File: src/rtl/mem_arbiter.sv
// Two-port (instruction fetch / data) round-robin arbiter in front of a
// single-transaction memory. One transaction in flight; the memory signals
// completion with i_mem_fin, and a stalled memory is aborted after TIMEOUT_CYC
// busy cycles with an error response to the granted port.
module mem_arbiter #(
    parameter int unsigned TIMEOUT_CYC = 16
) (
    input  logic        i_clk,
    input  logic        i_reset_n,
    input  logic        i_if_req,
    input  logic [31:0] i_if_addr,
    input  logic [2:0]  i_if_sel,
    output logic [31:0] o_if_rdata,
    output logic        o_if_ack,
    output logic        o_if_err,
    input  logic        i_d_req,
    input  logic        i_d_we,
    input  logic [31:0] i_d_addr,
    input  logic [31:0] i_d_wdata,
    input  logic [2:0]  i_d_sel,
    output logic [31:0] o_d_rdata,
    output logic        o_d_ack,
    output logic        o_d_err,
    output logic        o_mem_exec,
    output logic        o_mem_we,
    output logic [31:0] o_mem_addr,
    output logic [31:0] o_mem_data,
    output logic [2:0]  o_mem_sel,
    input  logic [31:0] i_mem_data,
    input  logic        i_mem_fin,
    output logic        o_grant_d
);

    localparam int unsigned CW = (TIMEOUT_CYC > 1) ? $clog2(TIMEOUT_CYC) : 1;

    typedef enum logic [1:0] {
        S_IDLE,
        S_BUSY,
        S_RESP
    } state_t;

    state_t        state_q, state_d;
    logic [CW-1:0] cnt_q, cnt_d;
    logic          last_d_q, last_d_d;
    logic          grant_d_q, grant_d_d;
    logic          exec_q, exec_d;
    logic          we_q, we_d;
    logic [31:0]   addr_q, addr_d;
    logic [31:0]   data_q, data_d;
    logic [2:0]    sel_q, sel_d;
    logic [31:0]   if_rdata_q, if_rdata_d;
    logic          if_ack_q, if_ack_d;
    logic          if_err_q, if_err_d;
    logic [31:0]   d_rdata_q, d_rdata_d;
    logic          d_ack_q, d_ack_d;
    logic          d_err_q, d_err_d;
    logic          take;
    logic          pick_d;

    // Next-state and registered-output computation for the arbiter FSM.
    always_comb begin
        state_d    = state_q;
        cnt_d      = cnt_q;
        last_d_d   = last_d_q;
        grant_d_d  = grant_d_q;
        exec_d     = exec_q;
        we_d       = we_q;
        addr_d     = addr_q;
        data_d     = data_q;
        sel_d      = sel_q;
        if_rdata_d = if_rdata_q;
        d_rdata_d  = d_rdata_q;
        if_ack_d   = 1'b0;
        if_err_d   = 1'b0;
        d_ack_d    = 1'b0;
        d_err_d    = 1'b0;
        take       = 1'b0;
        // Data wins unless fetch is also requesting and data won last time.
        pick_d     = i_d_req & (~i_if_req | ~last_d_q);

        case (state_q)
            S_IDLE: begin
                exec_d    = 1'b0;
                grant_d_d = 1'b0;
                take      = i_if_req | i_d_req;
            end
            S_BUSY: begin
                if (i_mem_fin) begin
                    state_d = S_RESP;
                    if (grant_d_q) begin
                        d_ack_d = 1'b1;
                        // Stores keep the previous read data.
                        if (!we_q) begin
                            d_rdata_d = i_mem_data;
                        end
                    end else begin
                        if_ack_d   = 1'b1;
                        if_rdata_d = i_mem_data;
                    end
                end else if (cnt_q == CW'(TIMEOUT_CYC - 1)) begin
                    state_d   = S_IDLE;
                    exec_d    = 1'b0;
                    grant_d_d = 1'b0;
                    if (grant_d_q) begin
                        d_ack_d   = 1'b1;
                        d_err_d   = 1'b1;
                        d_rdata_d = '0;
                    end else begin
                        if_ack_d   = 1'b1;
                        if_err_d   = 1'b1;
                        if_rdata_d = '0;
                    end
                end else begin
                    cnt_d = cnt_q + 1'b1;
                end
            end
            S_RESP: begin
                // One extra exec cycle lets memory drop fin; a pending request
                // is granted here directly so back-to-back costs 4 cycles.
                state_d   = S_IDLE;
                exec_d    = 1'b0;
                grant_d_d = 1'b0;
                take      = i_if_req | i_d_req;
            end
            default: begin
                state_d = S_IDLE;
            end
        endcase

        if (take) begin
            state_d   = S_BUSY;
            exec_d    = 1'b1;
            cnt_d     = '0;
            grant_d_d = pick_d;
            last_d_d  = pick_d;
            we_d      = pick_d & i_d_we;
            addr_d    = pick_d ? i_d_addr : i_if_addr;
            data_d    = pick_d ? i_d_wdata : '0;
            sel_d     = pick_d ? i_d_sel : i_if_sel;
        end
    end

    // State and output registers; reset forces idle with everything cleared.
    always_ff @(posedge i_clk or negedge i_reset_n) begin
        if (!i_reset_n) begin
            state_q    <= S_IDLE;
            cnt_q      <= '0;
            last_d_q   <= 1'b0;
            grant_d_q  <= 1'b0;
            exec_q     <= 1'b0;
            we_q       <= 1'b0;
            addr_q     <= '0;
            data_q     <= '0;
            sel_q      <= '0;
            if_rdata_q <= '0;
            if_ack_q   <= 1'b0;
            if_err_q   <= 1'b0;
            d_rdata_q  <= '0;
            d_ack_q    <= 1'b0;
            d_err_q    <= 1'b0;
        end else begin
            state_q    <= state_d;
            cnt_q      <= cnt_d;
            last_d_q   <= last_d_d;
            grant_d_q  <= grant_d_d;
            exec_q     <= exec_d;
            we_q       <= we_d;
            addr_q     <= addr_d;
            data_q     <= data_d;
            sel_q      <= sel_d;
            if_rdata_q <= if_rdata_d;
            if_ack_q   <= if_ack_d;
            if_err_q   <= if_err_d;
            d_rdata_q  <= d_rdata_d;
            d_ack_q    <= d_ack_d;
            d_err_q    <= d_err_d;
        end
    end

    assign o_mem_exec = exec_q;
    assign o_mem_we   = we_q;
    assign o_mem_addr = addr_q;
    assign o_mem_data = data_q;
    assign o_mem_sel  = sel_q;
    assign o_if_rdata = if_rdata_q;
    assign o_if_ack   = if_ack_q;
    assign o_if_err   = if_err_q;
    assign o_d_rdata  = d_rdata_q;
    assign o_d_ack    = d_ack_q;
    assign o_d_err    = d_err_q;
    assign o_grant_d  = grant_d_q;

endmodule

File: config.mk
export PLATFORM = ihp-sg13g2
export DESIGN_NAME = mem_arbiter
export DESIGN_NICKNAME = d
export VERILOG_FILES = /design/src/rtl/mem_arbiter.sv
export SDC_FILE = /design/constraint.sdc
export NUM_CORES = 1
export LEC_CHECK = 0
export BUFFER_PORTS_ARGS = -buffer_cell sg13g2_buf_2
export CAP_MARGIN = 0
export CORE_MARGIN = 35
export CORE_UTILIZATION = 54
export CTS_CLUSTER_SIZE = 5
export DETAILED_ROUTE_END_ITERATION = 16
export PLACE_DENSITY = 0.95
export SKIP_CTS_REPAIR_TIMING = 1
export SLEW_MARGIN = 20
export SYNTH_ARGS = -nofsm -noshare
export SYNTH_HDL_FRONTEND = slang
export SYNTH_SLANG_ARGS = --single-unit
File: constraint.sdc
create_clock -name i_clk -period 1.9 [get_ports i_clk]
set_input_delay 0.285 -clock i_clk [delete_from_list [all_inputs] [get_ports i_clk]]
set_output_delay 0.285 -clock i_clk [all_outputs]
set_load 0.02 [all_outputs]
Word-level counts from Yosys, hierarchy flattened
Index checks and enable logic that the tools add are counted.

cells by class
  add/subtract/negate cells = 1
  bitwise operators = 7
  equality and inequality tests = 10
  reductions and logical operators = 10
  muxes and demuxes = 38

operator list
  operator                                                         count
  32-bit 2-to-1 mux                                                11
  1-bit 2-to-1 mux                                                 17
  4-bit 2-to-1 mux                                                 4
  3-bit AND reduction                                              3
  2-bit 2-to-1 mux                                                 3
  2-bit != test, second input constant                             3
  3-bit != test, second input constant                             2
  4-bit by 1-bit adder with 4-bit output, second input constant    1
  4-bit == test, second input constant                             1
  4-bit != test, second input constant                             1
  2-bit one-hot mux with 2 select lines                            1
  4-bit AND reduction                                              1
  2-bit nonzero test                                               2
  3-bit 2-to-1 mux                                                 1
  1-bit inverter                                                   3
  3-bit nonzero test                                               1
  1-bit bitwise AND                                                2
  2-bit by 1-bit == test with 1-bit output, second input constant  1
  2-bit == test, second input constant                             1
  2-bit logical NOT                                                1
  2-bit by 1-bit != test with 1-bit output, second input constant  1
  1-bit bitwise OR                                                 2
  1-bit one-hot mux with 2 select lines                            1
  2-bit AND reduction                                              1
  2-bit OR reduction                                               1

storage, ports and cells
  bits in registers = 145

Depth between registers and ports, before layout
Gate-level depths: netlist (run 1).

  depth in word-level cells = 5
  depth in mapped cells = 8
  gate-level depth less buffers = 4

Worst setup path before layout (run 1)
No wires, ideal clock.

  path type = input to register
  from = input i_d_req
  to = register addr_q[10] (netlist: o_mem_addr[10])
  arrival time = 0.890 ns
  stages on the path = 6
  library setup time = 0.122 ns
  required time = 1.778 ns
  setup slack = 0.888 ns
  cells stage by stage = inv_1 a21oi_1 buf_4 buf_4 mux2_1 mux2_1

on the way
  word-level cells in the longest chain between the ends = 2
  elaborated cells on any way between the ends = 4
  classes of those cells = mux: 2; bitwise: 2

ends and longest elaborated chain
  item                                                          line         source
  start: declaration                                            16           input logic i_d_req,
  1-bit bitwise AND / 1-bit bitwise OR (equally long branches)  79, 85, 123
  32-bit 2-to-1 mux / 1-bit 2-to-1 mux (equally long branches)  n/a
  end signal: assignment                                        168          addr_q <= addr_d;
  end: declaration                                              48           logic [31:0] addr_q, addr_d;

Parallel ways exist; a longest one is shown, timed or not.
A chain may end at the register's enable or synchronous reset.

Worst setup path in the final report (run 1)
  from = register grant_d_q (netlist: o_grant_d)
  to = register d_rdata_q[2] (netlist: o_d_rdata[2])

on the way
  word-level cells in the longest chain between the ends = 1

ends and longest elaborated chain
  item                           line  source
  start: declaration             45    logic grant_d_q, grant_d_d;
  start signal: assignment       165   grant_d_q <= grant_d_d;
  4-bit AND reduction (no line)  n/a
  end signal: assignment         174   d_rdata_q <= d_rdata_d;
  end: declaration               54    logic [31:0] d_rdata_q, d_rdata_d;

No other way between the ends.

==> impl_metrics.env, run 1 <==
export IMPL_drc=0
export IMPL_seq_area_frac_synth_pct=59.8
export IMPL_finalCritPeriodShare_pct=77.6
export IMPL_crit_path_max_fanout=8
export IMPL_cts_sinks=145
export IMPL_max_freq_ghz=0.678
export IMPL_gp_congestion=0.628
export IMPL_overflow=0
export IMPL_clk_pin_slew_worst_paths_ps=20
export IMPL_grt_pass1_wl_mm=49.1
export IMPL_rsz0062_at_grt="false"
export IMPL_critical_path_arrival_ps=1710
export IMPL_clock_path_buffers=3
export IMPL_min_period_ps=1480
export IMPL_via_per_inst=6.02
export IMPL_cts_tree="done"
export IMPL_nWellTaps=0
export IMPL_crit_required_ps=2130
export IMPL_row_count=38
export IMPL_clk_latency_ps=370
export IMPL_synth_top_area_share_pct=59.8
export IMPL_setup_viol=0
export IMPL_cts_root_buf="buf_8"
export IMPL_synth_area_leaders="dfrbpq_1, mux2_1, o21ai_1"
export IMPL_track_usage_pct=9.34
export IMPL_ys_ff_latch=145
export IMPL_relSlewSlack_pct=85.8
export IMPL_fin_util_pct=75.2
export IMPL_holdCritPathClass="primary input to flip-flop"
export IMPL_num_antenna_cells=0
export IMPL_p_total_w=0.0145
export IMPL_powerDensity_nw_per_um2=908
export IMPL_dp_hpwl_mm=27.7
export IMPL_drive_gt1_share_pct=37.7
export IMPL_yosys_warnings=1
export IMPL_fanout_violations=1
export IMPL_status="complete, but fails checks"
export IMPL_antenna_found_initial=0
export IMPL_finalClockSkew_ps=12.8
export IMPL_slew_viol_final=0
export IMPL_syn_to_final_growth_pct=34.6
export IMPL_nets=1111
export IMPL_wl_per_cell_um=35.7
export IMPL_crit_path_start_kind="flip-flop"
export IMPL_io_pins=278
export IMPL_coreArea_um2=21200
export IMPL_grt_max_degree=17
export IMPL_synth_top_area_cell="dfrbpq_1"
export IMPL_holdPathStages=3
export IMPL_num_vias=5927
export IMPL_violations="fanout limit"
export IMPL_drt_iter0_markers=343
export IMPL_dieArea_um2=47600
export IMPL_setup_tns_ps=0
export IMPL_r2r_start="o_grant_d$_DFFE_PN0P_"
export IMPL_syn_cell_area_um2=11900
export IMPL_cts_max_level=5
export IMPL_r2r_slack_ps=420
export IMPL_drv_cap=0
export IMPL_finalHoldViolations=0
export IMPL_syn_area_per_cell_um2=19.8
export IMPL_crit_type="flip-flop to flip-flop"
export IMPL_ys_types=27
export IMPL_p_leak_nw=491
export IMPL_grt_pass1_vias=5957
export IMPL_reg2reg_depth=6
export IMPL_cts_buffers=49
export IMPL_initial_core_util_pct=55.9
export IMPL_port_buffers=277
export IMPL_crit_path_end_kind="flip-flop"
export IMPL_synth_fp_nets=741
export IMPL_hold_path_end="o_if_rdata[22]$_DFFE_PN0P_"
export IMPL_rr_endpoint="o_d_rdata[2]$_DFFE_PN0P_"
export IMPL_wl_mm=35.2
export IMPL_die_h_um=218
export IMPL_die_w_um=218
export IMPL_vdd_drop_max_mv=10.1
export IMPL_drt_pass1_iter_count=5
export IMPL_hp_start="i_mem_data[22]"
export IMPL_ant_nets=0
export IMPL_nFillCells=781
export IMPL_synthCells=601
export IMPL_tightest_slew_ps=356
-- registers in the layout, indices dropped and copies added (netlist names) --
signal,count
o_mem_we,1
o_mem_addr,32
o_d_err,1
o_if_err,1
o_if_ack,1
state_q,2
last_d_q,1
o_mem_exec,1
o_mem_sel,3
o_grant_d,1
o_d_rdata,32
o_if_rdata,32
o_mem_data,32
o_d_ack,1
cnt_q,4
-- kinds of logic after synthesis --
family | share of synthesized area [%]
compound gates | 11.3
buf+inv | 8.77
simple gates | 9.35
flops | 59.8
mux | 10.7
-- critical path: stages (launching register included) --
cell,delay [ps]
dfrbpq_1,240
nand3b_1,290
nor2_2,210
buf_1,210
buf_1,200
a22oi_1,90
o21ai_1,110
-- power by group --
| group | switching (W) | internal [W] | total [W] |
|---|---|---|---|
| sequential | 0.000589 | 0.00612 | 0.00671 |
| combinational | 0.00253 | 0.00165 | 0.00419 |
| clock | 0.00109 | 0.00252 | 0.00360 |
| total | 0.00421 | 0.0103 | 0.0145 |
-- worst max-delay path by stage --
stage / start / endpoint / slack (ps)
floorplan: i_d_req / o_mem_addr[10]$_DFFE_PN0P_ / 890
global placement: i_mem_fin / o_if_rdata[5]$_DFFE_PN0P_ / 530
detailed placement: i_if_req / o_mem_addr[8]$_DFFE_PN0P_ / 400
CTS: o_grant_d$_DFFE_PN0P_ / o_d_rdata[2]$_DFFE_PN0P_ / 450
global route: o_grant_d$_DFFE_PN0P_ / o_d_rdata[2]$_DFFE_PN0P_ / 330
finish: o_grant_d$_DFFE_PN0P_ / o_d_rdata[2]$_DFFE_PN0P_ / 420
-- Yosys cell counts --
| library cell | n |
|---|---|
| nor4_1 | 2 |
| buf_4 | 14 |
| nor2_1 | 2 |
| a21o_1 | 2 |
| inv_4 | 1 |
| nand4_1 | 2 |
| nand2_1 | 73 |
| buf_1 | 6 |
| inv_1 | 74 |
| mux2_1 | 70 |
| o21ai_1 | 102 |
| buf_2 | 11 |
| nor3_2 | 1 |
| nand2b_2 | 1 |
| nand2b_1 | 4 |
| nand3b_1 | 2 |
| buf_8 | 10 |
| and2_1 | 1 |
| a21oi_1 | 3 |
| nor2b_1 | 1 |
| nand3_1 | 4 |
| nand2_2 | 31 |
| nor3_1 | 3 |
| dfrbpq_1 | 145 |
| nor2_2 | 1 |
| buf_16 | 1 |
| a22oi_1 | 34 |
-- metal layers --
layer,track usage (%),wire [um]
Metal2,21.8,17100
Metal4,0.170,1190
Metal3,15.9,16800
Metal5,0,79
-- final cells by class --
| class | instances | area (um2) | share of cell area, % |
|---|---|---|---|
| inverters | 75 | 414 | 2.59 |
| clock buffers | 49 | 1500 | 9.41 |
| repair buffers | 361 | 3150 | 19.7 |
| clock inverters | 15 | 81.6 | 0.511 |
| flip-flops and latches | 145 | 7100 | 44.5 |
| multi-input cells | 339 | 3730 | 23.3 |
-- cell usage in the layout, fill, tap and decap left out, types with 2 or more instances in the layout --
master	count
dfrbpq_1	145
nand2b_1	4
o21ai_1	102
nand2_2	31
nand2_1	73
a22oi_1	34
nor3_1	3
inv_1	89
buf_16	16
nand4_1	2
nor4_1	2
a21oi_1	3
buf_2	286
a21o_1	2
mux2_1	70
nand3b_1	2
buf_8	33
nand3_1	4
buf_1	74
nor2_1	2
-- stage by stage --
| stage | setup slack (ps) | cell area, um2 | hold WS, ps | cells |
|---|---|---|---|---|
| after floorplan | 888 | 11900 | 267 | 601 |
| after global placement | 526 | 14400 | 271 | 919 |
| after detailed placement | 404 | 14400 | 277 | 920 |
| after CTS | 454 | 16000 | 63.1 | 984 |
| after global routing | 326 | 16000 | 59.0 | 984 |
| final | 425 | 16000 | 84.6 | 984 |
(Power assumes the default switching activity.)
==> run 2, diff against run 1 <==
--- a/config.mk
+++ b/config.mk
@@ -8,10 +8,10 @@
 export BUFFER_PORTS_ARGS = -buffer_cell sg13g2_buf_2
 export CAP_MARGIN = 0
 export CORE_MARGIN = 35
-export CORE_UTILIZATION = 54
+export CORE_UTILIZATION = 45
 export CTS_CLUSTER_SIZE = 5
 export DETAILED_ROUTE_END_ITERATION = 16
-export PLACE_DENSITY = 0.95
+export PLACE_DENSITY = 0.89
 export SKIP_CTS_REPAIR_TIMING = 1
 export SLEW_MARGIN = 20
 export SYNTH_ARGS = -nofsm -noshare
==> constraint.sdc (replaced) <==
create_clock -name i_clk -period 1.3 [get_ports i_clk]
set_input_delay 0.195 -clock i_clk [delete_from_list [all_inputs] [get_ports i_clk]]
set_output_delay 0.195 -clock i_clk [all_outputs]
set_load 0.02 [all_outputs]
==> run 2 against run 1 <==
The run ends with hold timing, fanout limit unresolved. Count of clock-buffer cells in the layout unchanged. Sequential cell count did not move. Die area rose by 13%. Core utilization decreased by 8.6 points. Critical path depth decreased by 3. Sequential power is 46% higher. Sequential share of layout area decreased by 3.1 points. Worst hold slack lost 85 ps. Critical endpoint is now o_mem_we.
==> impl_metrics.env, run 2 (synthesized netlist as in run 1, its figures left out) <==
export IMPL_rsz0062_at_grt="false"
export IMPL_die_w_um=232
export IMPL_critical_path_arrival_ps=1000
export IMPL_port_buffers=277
export IMPL_wl_mm=36.1
export IMPL_fin_util_pct=66.6
export IMPL_setup_viol=0
export IMPL_nWellTaps=0
export IMPL_dp_hpwl_mm=27.7
export IMPL_ant_nets=0
export IMPL_seq_power_share_pct=45.8
export IMPL_cts_tree="done"
export IMPL_cp_cell_sequence="buf_1 > buf_2 > buf_2"
export IMPL_wl_per_cell_um=34.5
export IMPL_combPwrFrac_pct=29.5
export IMPL_min_period_ps=1200
export IMPL_nFillCells=1171
export IMPL_io_pins=278
export IMPL_die_h_um=232
export IMPL_cp_common_cell="buf_2"
export IMPL_num_vias=6038
export IMPL_hold_worst_slack_ps=-0.0644
export IMPL_nets=1175
export IMPL_overflow=0
export IMPL_dieArea_um2=54000
export IMPL_row_count=42
export IMPL_drt_metal2_wl_mm=18.5
export IMPL_setup_slack_ps=102
export IMPL_cts_buffers=49
export IMPL_powerDensity_nw_per_um2=1250
export IMPL_via_per_inst=5.76
export IMPL_wl_metal4_um=993
export IMPL_crit_type="flip-flop to output port"
export IMPL_crit_path_end_kind="output port"
export IMPL_final_common_cell="buf_2"
export IMPL_slowest_delay_ps=230
export IMPL_grt_max_degree=17
export IMPL_p_sw_share_pct=28.6
export IMPL_cts_root_buf="buf_8"
export IMPL_status="complete, but fails checks"
export IMPL_wl_metal3_mm=16.6
export IMPL_num_antenna_cells=0
export IMPL_p_clk_share_pct=24.7
export IMPL_initial_core_util_pct=46.1
export IMPL_slew_viol_final=0
export IMPL_pre_cts_slack_ps=143
export IMPL_path_buf_inv=3
export IMPL_max_freq_ghz=0.835
export IMPL_cts_sinks=145
export IMPL_holdCritPathClass="primary input to flip-flop"
export IMPL_coreArea_um2=25800
export IMPL_critical_path_slowest_cell="dfrbpq_2"
export IMPL_clk_latency_ps=380
export IMPL_grt_pass1_vias=5959
export IMPL_finalHoldViolations=1
export IMPL_cts_max_level=5
export IMPL_drt_pass1_iter_count=4
export IMPL_drive_gt1_share_pct=37.7
export IMPL_relSlewSlack_pct=88.5
export IMPL_violations="hold timing, fanout limit"
export IMPL_drv_cap=0
export IMPL_p_leak_nw=702
export IMPL_p_int_w=0.0153
export IMPL_gp_congestion=0.626
export IMPL_clk_pin_slew_worst_paths_ps=30
export IMPL_drc=0
export IMPL_path_delay_family="buffers and inverters"
export IMPL_tightest_slew_ps=288
export IMPL_setup_tns_ps=0
export IMPL_antenna_found_initial=0
export IMPL_vdd_drop_max_mv=10.8
export IMPL_clock_path_buffers=3
export IMPL_fanout_violations=1
export IMPL_finalCritPeriodShare_pct=92.2
export IMPL_finalClockSkew_ps=18.9
export IMPL_crit_required_ps=1110
export IMPL_crit_path_max_fanout=8
export IMPL_syn_to_final_growth_pct=44.5
export IMPL_drt_iter0_markers=347
export IMPL_crit_path_start_kind="flip-flop"
export IMPL_grt_pass1_wl_mm=47.7
export IMPL_switchingPower_w=0.00611
export IMPL_track_usage_pct=7.99
export IMPL_mostFrequentLayoutCells="buf_2, dfrbpq_1, o21ai_1"
run 2: cell types whose count changed in the layout (fill, tap and decap cells not counted):
cell and delta:
buf_1 -18, buf_2 +12, buf_4 +2, buf_8 +9
dfrbpq_1 -1, dfrbpq_2 +1, dlygate4sd3_1 +59
run 2: area by class of cell:
class                   count  area [um2]  share of cell area, %
repair buffers            425        4330                   25.2
inverters                  75         414                   2.41
clock buffers              49        1500                   8.76
clock inverters            15        81.6                  0.476
multi-input cells         339        3730                   21.7
flip-flops and latches    145        7110                   41.4
run 2: final timing paths:
kind                                           start                    endpoint  slack [ps]  cells after the start
max                             o_mem_we$_DFFE_PN0P_                    o_mem_we         100                      3
min                                   i_mem_data[22]  o_if_rdata[22]$_DFFE_PN0P_       -0.06                      3
max reg2reg                   state_q[1]$_DFFE_PN0P_  o_if_rdata[13]$_DFFE_PN0P_         120                      5
min reg2reg                o_mem_data[3]$_DFFE_PN0P_   o_mem_data[3]$_DFFE_PN0P_         280                      2
max in group asynchronous                  i_reset_n  o_mem_data[11]$_DFFE_PN0P_         740                      3
min in group asynchronous                  i_reset_n        last_d_q$_DFFE_PN0P_         120                      1
run 2: stage by stage:
stage | power (W) | area, um2 | std cells
2_1_floorplan | 0.0132 | 11900 | 601
3_3_place_gp | 0.0158 | 14600 | 925
3_5_place_dp | 0.0160 | 14600 | 925
4_1_cts | 0.0213 | 16200 | 989
5_1_grt | 0.0223 | 17200 | 1048
6_report | 0.0214 | 17200 | 1048
run 2: tightest hold or removal path, cell delays in order:
cell and delay (ps):
buf_2 70, nand2_2 30, o21ai_1 40
run 2: metal layers:
| layer | global-route usage (%) | share of wire (%) | vias up |
|---|---|---|---|
| Metal1 | - | - | 3001 |
| Metal3 | 14.1 | 46 | 191 |
| Metal5 | 0 | 0 | - |
| Metal2 | 18.2 | 51 | 2846 |
| Metal4 | 0.00783 | 2.7 | 0 |
run 2: power groups by stage:
stage                     combinational (W)  clock [W]  sequential (W)
after floorplan                     0.00246          0          0.0108
after global placement              0.00606          0         0.00972
after detailed placement            0.00623          0         0.00978
after CTS                           0.00622    0.00531         0.00978
after global routing                0.00682    0.00554         0.00996
final                               0.00632    0.00528         0.00979
==> run 3, diff against run 2 <==
==> constraint.sdc (replaced) <==
create_clock -name i_clk -period 1.1 [get_ports i_clk]
set_input_delay 0.165 -clock i_clk [delete_from_list [all_inputs] [get_ports i_clk]]
set_output_delay 0.165 -clock i_clk [all_outputs]
set_load 0.02 [all_outputs]
==> run 3 against run 2 <==
The flow finishes with violations (fanout limit). Critical path depth is 4 higher. Clock skew decreased by 13 ps. Global-route usage grew 0.16 points. Setup slack worse by 91 ps. Sequential cell count did not move. Critical path type is now flip-flop to flip-flop. Power increased by 20%. Largest cell class unchanged. Critical endpoint is now o_if_rdata[17]$_DFFE_PN0P_. Sequential share of layout area fell by 1.1 points. Die area did not move. Count of clock-buffer cells in the layout unchanged.
==> impl_metrics.env, run 3 (synthesized netlist as in run 1, its figures left out) <==
export IMPL_status="complete, but fails checks"
export IMPL_violations="fanout limit"
export IMPL_num_antenna_cells=0
export IMPL_wl_metal4_mm=1.10
export IMPL_seqCellArea_um2=7110
export IMPL_p_clk_share_pct=24.1
export IMPL_track_usage_pct=8.15
export IMPL_overflow=0
export IMPL_setup_tns_ps=0
export IMPL_hp_start="i_mem_fin"
export IMPL_setup_slack_ps=11.0
export IMPL_nFillCells=1121
export IMPL_r2r_start="cnt_q[1]$_DFFE_PN0P_"
export IMPL_relSlewSlack_pct=90.3
export IMPL_nWellTaps=0
export IMPL_cts_tree="done"
export IMPL_drc=0
export IMPL_fanout_violations=1
export IMPL_row_count=42
export IMPL_num_vias=6122
export IMPL_crit_required_ps=1340
export IMPL_port_buffers=277
export IMPL_grt_pass1_vias=6049
export IMPL_grt_use_metal2_pct=18.9
export IMPL_drv_cap=0
export IMPL_critical_path_arrival_ps=1330
export IMPL_min_period_ps=1090
export IMPL_combPwrFrac_pct=30.9
export IMPL_rr_endpoint="o_if_rdata[17]$_DFFE_PN0P_"
export IMPL_via_per_inst=5.71
export IMPL_pre_cts_slack_ps=-26.6
export IMPL_max_freq_ghz=0.918
export IMPL_fin_cells=1073
export IMPL_seq_power_share_pct=44.9
export IMPL_multiInputGateArea_um2=3740
export IMPL_vdd_drop_max_mv=28.4
export IMPL_drt_iter0_markers=476
export IMPL_die_h_um=232
export IMPL_holdCritPathClass="primary input to flip-flop"
export IMPL_gp_congestion=0.624
export IMPL_reg2reg_depth=7
export IMPL_p_total_w=0.0258
export IMPL_crit_start="cnt_q[1]$_DFFE_PN0P_"
export IMPL_drive_gt1_share_pct=38.8
export IMPL_p_int_w=0.0184
export IMPL_grt_max_degree=17
export IMPL_slew_viol_final=0
export IMPL_grt_pass1_wl_mm=48.5
export IMPL_cts_buffers=49
export IMPL_nets=1200
export IMPL_p_leak_nw=689
export IMPL_clk_pin_slew_worst_paths_ps=30
export IMPL_final_common_cell="buf_2"
export IMPL_cts_max_level=5
export IMPL_dieArea_um2=54000
export IMPL_cts_sinks=145
export IMPL_die_w_um=232
export IMPL_dp_cells=932
export IMPL_finalClockSkew_ps=5.69
export IMPL_tightest_slew_ps=244
export IMPL_cts_root_buf="buf_8"
export IMPL_endpoint="o_if_rdata[17]$_DFFE_PN0P_"
export IMPL_crit_path_end_kind="flip-flop"
export IMPL_initial_core_util_pct=46.1
export IMPL_setup_viol=0
export IMPL_syn_to_final_growth_pct=48.5
export IMPL_mostFrequentLayoutCells="buf_2, dfrbpq_1, o21ai_1"
export IMPL_r2r_slack_ps=10
export IMPL_wl_mm=37.0
export IMPL_finalHoldViolations=0
export IMPL_io_pins=278
export IMPL_finalCritPeriodShare_pct=99.0
export IMPL_crit_path_start_kind="flip-flop"
export IMPL_drt_pass1_iter_count=5
export IMPL_drt_metal2_wl_mm=19.1
export IMPL_grt_use_metal3_pct=14.0
export IMPL_ant_nets=0
export IMPL_dp_hpwl_mm=28.1
export IMPL_crit_path_max_fanout=6
export IMPL_p_sw_share_pct=28.6
export IMPL_switchingPower_w=0.00735
export IMPL_wl_metal3_mm=16.7
export IMPL_crit_type="flip-flop to flip-flop"
export IMPL_antenna_found_initial=0
export IMPL_wl_per_cell_um=34.5
export IMPL_powerDensity_nw_per_um2=1460
export IMPL_clk_latency_ps=370
export IMPL_coreArea_um2=25800
export IMPL_use_metal4_pct=0.118
export IMPL_clock_path_buffers=3
export IMPL_top_usage_layer="Metal2"
-- run 3: final cells by class --
class,instances,share of cell area (%)
multi-input combinational,339,21.2
clock inverter,15,0.463
inverter,75,2.36
clock buffer,49,8.53
timing repair buffer,450,27.2
sequential,145,40.3
-- run 3: stage by stage --
stage | area (um2) | hold slack (ps) | utilization, %
after global routing | 17600 | 29.0 | 68.5
final | 17600 | 28.6 | 68.5
after detailed placement | 14800 | 277 | 57.5
after floorplan | 11900 | 254 | -
after CTS | 16400 | -66.2 | 63.7
after global placement | 14800 | 270 | 57.5
-- run 3: worst max-delay path: stages (launching register included) --
cell	delay, ps
dfrbpq_1	210
nand4_1	110
buf_2	120
buf_1	80
nand2_2	40
and2_2	180
buf_2	140
o21ai_1	90
-- run 3: per-layer routing --
| layer | share of wire, % | vias to the layer above |
|---|---|---|
| Metal3 | 45 | 196 |
| Metal4 | 3.0 | 2 |
| Metal1 | - | 3065 |
| Metal2 | 52 | 2859 |
| Metal5 | 0.12 | - |
-- run 3: power groups by stage --
stage / Combinational, W / Sequential (W) / Clock (W)
final: 0.00796 / 0.0116 / 0.00622
after CTS: 0.00766 / 0.0115 / 0.00627
after global placement: 0.00742 / 0.0115 / 0
after global routing: 0.00858 / 0.0118 / 0.00655
after detailed placement: 0.00764 / 0.0115 / 0
after floorplan: 0.00291 / 0.0127 / 0
-- run 3: worst min path at each step --
stage                                 endpoint  slack (ps)  cells past startpoint
floorplan           o_if_rdata[10]$_DFFE_PN0P_         250                      2
global placement    o_mem_data[16]$_DFFE_PN0P_         270                      2
detailed placement  o_mem_data[17]$_DFFE_PN0P_         280                      2
CTS                 o_if_rdata[30]$_DFFE_PN0P_         -70                      3
global route            state_q[1]$_DFFE_PN0P_          30                      3
finish                  state_q[1]$_DFFE_PN0P_          30                      3
